`src/rtl/rr_sched_pkg.sv`:
```
// Shared constants, FSM state type and rotating-priority search for the
// round-robin grant scheduler and its select-bus decoder.
package rr_sched_pkg;

  localparam int N_REQ = 16;
  localparam int IDX_W = 4;

  typedef enum logic {
    IDLE  = 1'b0,
    GRANT = 1'b1
  } state_t;

  // First set bit of req scanning ptr+1, ptr+2, ... modulo N_REQ; ptr itself is last.
  function automatic logic [IDX_W-1:0] rr_find(input logic [N_REQ-1:0] req,
                                                input logic [IDX_W-1:0] ptr);
    logic [IDX_W-1:0] idx;
    logic [IDX_W-1:0] win;
    logic             found;
    win   = '0;
    found = 1'b0;
    for (int k = 1; k <= N_REQ; k++) begin
      idx = ptr + IDX_W'(k);
      if (!found && req[idx]) begin
        win   = idx;
        found = 1'b1;
      end
    end
    return win;
  endfunction

endpackage

```
`src/rtl/arb_onehot_dec.sv`:
```
// Index-to-one-hot decode (1 << idx) shared by the select-bus users.
module arb_onehot_dec
  import rr_sched_pkg::*;
(
  input  logic [IDX_W-1:0] idx,
  output logic [N_REQ-1:0] onehot
);

  genvar gi;
  generate
    for (gi = 0; gi < N_REQ; gi++) begin : g_dec
      assign onehot[gi] = (idx == IDX_W'(gi));
    end
  endgenerate

endmodule

```
`config.mk`:
```
export PLATFORM = asap7
export DESIGN_NAME = arb_onehot_dec
export DESIGN_NICKNAME = d
export VERILOG_FILES = /design/src/rtl/rr_sched_pkg.sv /design/src/rtl/arb_onehot_dec.sv
export SDC_FILE = /design/constraint.sdc
export NUM_CORES = 1
export LEC_CHECK = 0
export ABC_AREA = 0
export CORE_AREA = 1 1 5.1 5.3
export CORNER = TC
export DETAILED_ROUTE_END_ITERATION = 10
export DIE_AREA = 0 0 6.1 6.3
export DONT_BUFFER_PORTS = 1
export SYNTH_ARGS = -nofsm -noshare
export SYNTH_HDL_FRONTEND = slang
export SYNTH_SLANG_ARGS = --single-unit
```
`constraint.sdc`:
```
# times in ps, capacitances in fF
create_clock -name vclk -period 175
set_clock_uncertainty 15 [all_clocks]
set_input_delay 35 -clock vclk [all_inputs]
set_output_delay 35 -clock vclk [all_outputs]
set_load 5 [all_outputs]
```
== Word-level counts from Yosys, hierarchy flattened ==
Cells that the tools add are included.
Storage, ports and cells
  input bits: 4
  output and inout port bits: 16
  word-level logic and storage cells: 16
  register bits: 0
Cells by class
  equal/unequal tests: 15
  reduce and logical (&&, ||, !) cells: 1
Operators with widths (number)
  $eq A4 B4 Y1 const B: 8
  $eq A4 B3 Y1 const B: 4
  $eq A4 B2 Y1 const B: 2
  $eq A4 B1 Y1 const B: 1
  $logic_not A4 Y1: 1

== Logic depth before layout (Yosys ltp) ==
Gate-level depths: netlist (run 1).
  word-level depth: 1
  mapped depth: 3

== Worst setup path after synthesis (run 1) ==
No wires, ideal clock.
  path type: input -> output
  start point: input port idx[2]
  end point: output port onehot[10]
  buffers on the path: 1
  path slack: 16.3 ps
  stages on the path: 3
  arrival: 108.7 ps
  required time: 125.0 ps
  cell sequence: BUFx6f > INVx4 > AND4x2
On the way
  cells in the longest elaborated chain, start to end: 1
Ends and longest elaborated chain
  from (decl): line arb_onehot_dec.sv:5  | input logic [IDX_W-1:0] idx,
  $eq A4 B4 Y1: line arb_onehot_dec.sv:12  | assign onehot[gi] = (idx == IDX_W'(gi));
  to (decl): line arb_onehot_dec.sv:6  | output logic [N_REQ-1:0] onehot
No other way between the ends.

== Worst setup path in the final report (run 1) ==
  start point: input port idx[2]
  end point: output port onehot[11]
The elaborated chain is that of the path after synthesis.

==> summary.txt, run 1 <==
Core area = 16.40 um^2
Gate power share = 100.0%
Detail Placement HPWL = 69 um
Setup Buffers After CTS = 0
Buffer and inverter count on the worst path = 1
Leading cell type in the layout, fill and taps excluded = AND4x2_ASAP7_75t_R
Overall routing resource usage = 2.402%
Horizontal extent of the die = 6.100 um
Power density over the cells = 3767 nW/um^2
Net count reported at finish = 28
Detailed Route Iter0 Violations = 10
Proportion of total power due to net switching = 65.83%
Internal Pwr Total = 0.004201 mW
Cell family contributing the most delay on the critical path = simple AND/OR/NAND/NOR gates
Number of max-cap violations = 0
Hold-fix buffers at CTS = 0
Initial Utilization = 18.85%
Routed vias/inst = 4.538
Library cells used by synthesis = 9
Max-slew violations = 0
Highest attainable clock frequency = 7208 MHz
Cell breakdown of the critical path = INVx4 > AND4x2
Arrival time at the worst endpoint = 89 ps
# resized after CTS = 0
Post-synth design cell area = 3.091 um^2
Proportion of power drawn by flip-flops and latches = 0%
Die Y-Extent = 6.300 um
DP Cell Count = 52
Avg WL per Cell = 1.519 um
Critical setup path kind = input port to output pin
Post-synthesis sequential area ratio = 0%
Register cell area after layout = 0 um^2
Actual slew at the worst max-slew pin = 16.08 ps
Setup repair after global routing missed its margin = no
WP depth = 2
Headroom to the max-slew limit = 94.97%
Count of placed standard cells in the final layout, fillers left out = 52
DRT Pass-1 Iters = 2
Final-layout setup total negative slack = 0 ps
Count of antenna diodes in the layout = 0
Number of primary I/O pins = 20
Slowest stage delay, CP = 47 ps
DR DRC count = 0
VDD IR max = 0.4032 mV
Layout Area Growth over Synthesis = 5.659%
Detailed-route via count = 236
Min-Delay Path Class = input port to output pin
Final hold violations = 0
Critical Path Start Type = input port
Clock buf count = 0
Largest net degree at the start of global routing = 11
Overflow after GRT = 0
Total routed wirelength = 79 um
Leakage power figure = 2.469 nW
Wire length of the first global-routing pass = 117 um
Post-synthesis average cell area = 0.1189 um^2
Portion of the clock cycle consumed by the worst path in the final layout = 79.28%
Post-Syn Instances = 26
Number of global-route vias before repair = 227
Result of the run = finished clean
Top library cells by usage in the layout, fill and taps aside = AND4x2_ASAP7_75t_R, AND3x2_ASAP7_75t_R, NOR2x2_ASAP7_75t_R, INVx4_ASAP7_75t_R
Routing usage on M4 = 1.491%
Clock share of power = 0%
Time the worst path needs with I/O delays and setup = 138.7 ps
Number of nets with antenna violations after detailed routing = 0
Layer carrying the most global-route usage = M2
Layout cell share with drive strength beyond 1 = 100.0%
Power dissipated by switching net loads = 0.008099 mW
Standard-cell rows = 15
Global placement routability congestion = 0.4713
Worst setup path endpoint = onehot[11]
Util after Layout = 19.91%
Launch point of the worst path = idx[2]
Final setup violation count = 0
Port Buf Inserts = 0
Endpoint class of the critical path = output pin
Cell with the largest stage delay on the worst path = AND4x2_ASAP7_75t_R
Syn. warnings = 1
Maximum net fanout on the critical path = 10
Sequential cell count = 0
Startpoint of the worst hold path = idx[1]
Net count of the mapped netlist = 30
Global routing M3 resource utilization = 4.719%
Area of the die = 38.43 um^2
Required time reported for the critical path endpoint = 125 ps
M2 Resource Use GR = 5.290%
==> per-stage QoR <==
stage                     power, mW  setup WS, ps  instance area (um^2)  hold slack, ps
after floorplan             0.02050         16.28                 3.091           94.87
after global placement      0.01244         36.04                 3.266           77.83
after detailed placement    0.01248         35.56                 3.266           77.77
after CTS                   0.01248         35.56                 3.266           77.77
after global routing        0.01274         33.12                 3.266           78.10
final                       0.01230         36.26                 3.266           77.51
==> worst min path at each step <==
stage                       to  slack [ps]  cells after the start
CTS                  onehot[3]          78                      1
global route         onehot[3]          78                      1
detailed placement   onehot[3]          78                      1
floorplan           onehot[12]          95                      2
finish               onehot[3]          78                      1
global placement     onehot[2]          78                      1
==> cell families (layout without fill, tap and decap cells) <==
kind of cell  after synthesis  count (layout)  synth area share [%]
buf+inv                     8               4                 33.96
simple gates               18              18                 66.04
==> metal layers <==
metal	vias to the layer above	wire (um)
M7	-	0
M6	0	0
M5	0	3
M4	8	11
M3	22	34
M2	120	30
M1	86	-
==> power by group through the flow <==
stage / Combinational (mW) / Clock (mW) / Sequential [mW]
global route: 0.0127 / 0 / 0
floorplan: 0.0205 / 0 / 0
global placement: 0.0124 / 0 / 0
CTS: 0.0125 / 0 / 0
finish: 0.0123 / 0 / 0
detailed placement: 0.0125 / 0 / 0
==> cell type report <==
class | count | area (um^2)
multi-input cells | 18 | 2.041
fillers | 82 | 13.14
inverters | 4 | 0.3499
well taps | 30 | 0.8748
==> cells in the mapped netlist, drive strengths merged <==
cell,number,area share [%]
AND4,9,34
INV,4,11
NOR2,2,9.4
BUF,4,23
AND2,1,2.8
AND3,6,20
Note: power is estimated with default switching activity, not from simulation.
==> run 2, diff against run 1 <==
Clock period 175 ps to 115 ps, I/O delays scaled along.
==> run 2 against run 1 <==
Effect of this change: the flow now finishes with violations (negative setup slack); non-clock buffer count is the same; die area unchanged; sequential share of layout area unchanged; hold slack worse by 24 ps; flip-flop and latch count is the same; final area increased by 4.9%; core utilization is 0.98 points higher; combinational power rose by 57%; global-route usage barely moved; via count is 0.42% higher; first-iteration DRC count is 60% lower; routed wire length down 1.3%.
==> summary.txt, run 2 (synthesis gave the netlist of run 1 again) <==
Combined area of the multi-input logic cells = 2.143 um^2 (was 2.041 um^2)
Leading cell type in the layout, fill and taps excluded = AND4x2_ASAP7_75t_R (unchanged)
Failing checks = negative setup slack
Required time reported for the critical path endpoint = 77 ps (was 125 ps)
Buffer and inverter count on the worst path = 0 (was 1)
Largest net degree at the start of global routing = 11 (unchanged)
Port Buf Inserts = 0 (unchanged)
Total routed wirelength = 78 um (was 79 um)
Maximum net fanout on the critical path = 10 (unchanged)
Final setup violation count = 1 (was 0)
Hold Path Stages = 1 (unchanged)
Clock buf count = 0 (unchanged)
Count of fill cells added during filler insertion = 87 (was 82)
Layout Area Growth over Synthesis = 10.85% (was 5.659%)
Setup repair after global routing missed its margin = yes (was no)
Startpoint of the worst hold path = idx[0] (was idx[1])
Top library cells by usage in the layout, fill and taps aside = AND4x2_ASAP7_75t_R, AND3x2_ASAP7_75t_R, INVx5_ASAP7_75t_R (was AND4x2_ASAP7_75t_R, AND3x2_ASAP7_75t_R, NOR2x2_ASAP7_75t_R, INVx4_ASAP7_75t_R)
Number of max-cap violations = 0 (unchanged)
Arrival time at the worst endpoint = 77 ps (was 89 ps)
Sequential cell count = 0 (unchanged)
Time the worst path needs with I/O delays and setup = 115.4 ps
Global placement routability congestion = 0.4845 (was 0.4713)
Power density over the cells = 5619 nW/um^2 (was 3767 nW/um^2)
Final hold violations = 0 (unchanged)
Result of the run = complete, but fails checks (was finished clean)
Standard-cell rows = 15 (unchanged)
Leakage power figure = 2.689 nW (was 2.469 nW)
Core area = 16.40 um^2 (unchanged)
Die Y-Extent = 6.300 um (unchanged)
Detailed-route via count = 237 (was 236)
VDD IR max = 0.6624 mV (was 0.4032 mV)
Max-slew violations = 0 (unchanged)
Overall routing resource usage = 2.440% (was 2.402%)
Cell breakdown of the critical path = NOR2x2 > AND3x2 (was INVx4 > AND4x2)
Net count reported at finish = 28 (unchanged)
Cell with the largest stage delay on the worst path = AND3x2_ASAP7_75t_R (was AND4x2_ASAP7_75t_R)
Final Power = 0.01925 mW (was 0.01230 mW)
# resized after CTS = 0 (unchanged)
Portion of the clock cycle consumed by the worst path in the final layout = 100.3%
WHS = 54.00 ps (was 77.51 ps)
Area of the die = 38.43 um^2 (unchanged)
Endpoint class of the critical path = output pin (unchanged)
Actual slew at the worst max-slew pin = 17.53 ps (was 16.08 ps)
Worst-case hold path end point = onehot[1] (was onehot[3])
Initial Utilization = 18.85% (unchanged)
Slowest stage delay, CP = 41 ps (was 47 ps)
Detailed Route Iter0 Violations = 4 (was 10)
Final worst setup slack = -0.3750 ps (was 36.26 ps)
Hold-fix buffers at CTS = 0 (unchanged)
Critical setup path kind = input port to output pin (unchanged)
DRT Pass-1 Iters = 2 (unchanged)
Routed vias/inst = 4.558 (was 4.538)
Number of global-route vias before repair = 245 (was 227)
Layout cell share with drive strength beyond 1 = 100.0% (unchanged)
Count of antenna diodes in the layout = 0 (unchanged)
Detail Placement HPWL = 68 um (was 69 um)
Cell family contributing the most delay on the critical path = simple AND/OR/NAND/NOR gates (unchanged)
Avg WL per Cell = 1.500 um (was 1.519 um)
Number of nets with antenna violations after detailed routing = 0 (unchanged)
Util after Layout = 20.89% (was 19.91%)
Critical Path Start Type = input port (unchanged)
Number of primary I/O pins = 20 (unchanged)
Headroom to the max-slew limit = 94.52% (was 94.97%)
Final-layout setup total negative slack = -0.3750 ps (was 0 ps)
Horizontal extent of the die = 6.100 um (unchanged)
Register cell area after layout = 0 um^2 (unchanged)
Highest attainable clock frequency = 8667 MHz
Min-Delay Path Class = input port to output pin (unchanged)
Setup Buffers After CTS = 0 (unchanged)
DR DRC count = 0 (unchanged)
Overflow after GRT = 0 (unchanged)
Wire length of the first global-routing pass = 120 um (was 117 um)
==> run 2: timing repair <==
action                                  4_1_cts  5_1_grt
endpoints found under the setup margin        3        7
gates cloned                                  0        0
pin swaps                                     1        2
==> run 2: area by class of cell <==
type / count / share of cell area [%]
multi-input combinational: 18 / 62.55
inverter: 4 / 11.91
tap: 30 / 25.53
==> run 2: report_power, final <==
| part | switching [mW] | internal, mW | total (mW) |
|---|---|---|---|
| clock network | 0 | 0 | 0 |
| registers | 0 | 0 | 0 |
| logic | 0.0124 | 0.00684 | 0.0193 |
| total | 0.0124 | 0.00684 | 0.0193 |
==> run 2: stage by stage <==
stage | instances | instance area (um^2) | setup WS [ps]
3_5_place_dp | 52 | 3.426 | -0.4386
3_3_place_gp | 52 | 3.426 | -0.3225
4_1_cts | 52 | 3.426 | -0.4375
2_1_floorplan | 26 | 3.601 | -16.06
6_report | 52 | 3.426 | -0.3750
5_1_grt | 52 | 3.426 | -1.850
==> run 2: routing by layer <==
layer | vias up | routed length, um | global-route usage, % | part of all wire, %
M1 | 86 | - | - | -
M2 | 118 | 27 | 5.290 | 35
M3 | 25 | 28 | 3.906 | 36
M4 | 8 | 14 | 1.950 | 18
M5 | 0 | 8 | 1.088 | 10
M6 | 0 | 0 | 0 | 0
M7 | - | 0 | 0 | 0
==> run 2: worst max-delay path by stage <==
| stage | slack (ps) | to | cells past startpoint | start |
|---|---|---|---|---|
| CTS | -0.4 | onehot[2] | 2 | idx[2] |
| global route | -2 | onehot[2] | 2 | idx[2] |
| global placement | -0.3 | onehot[2] | 2 | idx[2] |
| floorplan | -16 | onehot[5] | 3 | idx[3] |
| detailed placement | -0.4 | onehot[2] | 2 | idx[2] |
| finish | -0.4 | onehot[2] | 2 | idx[2] |
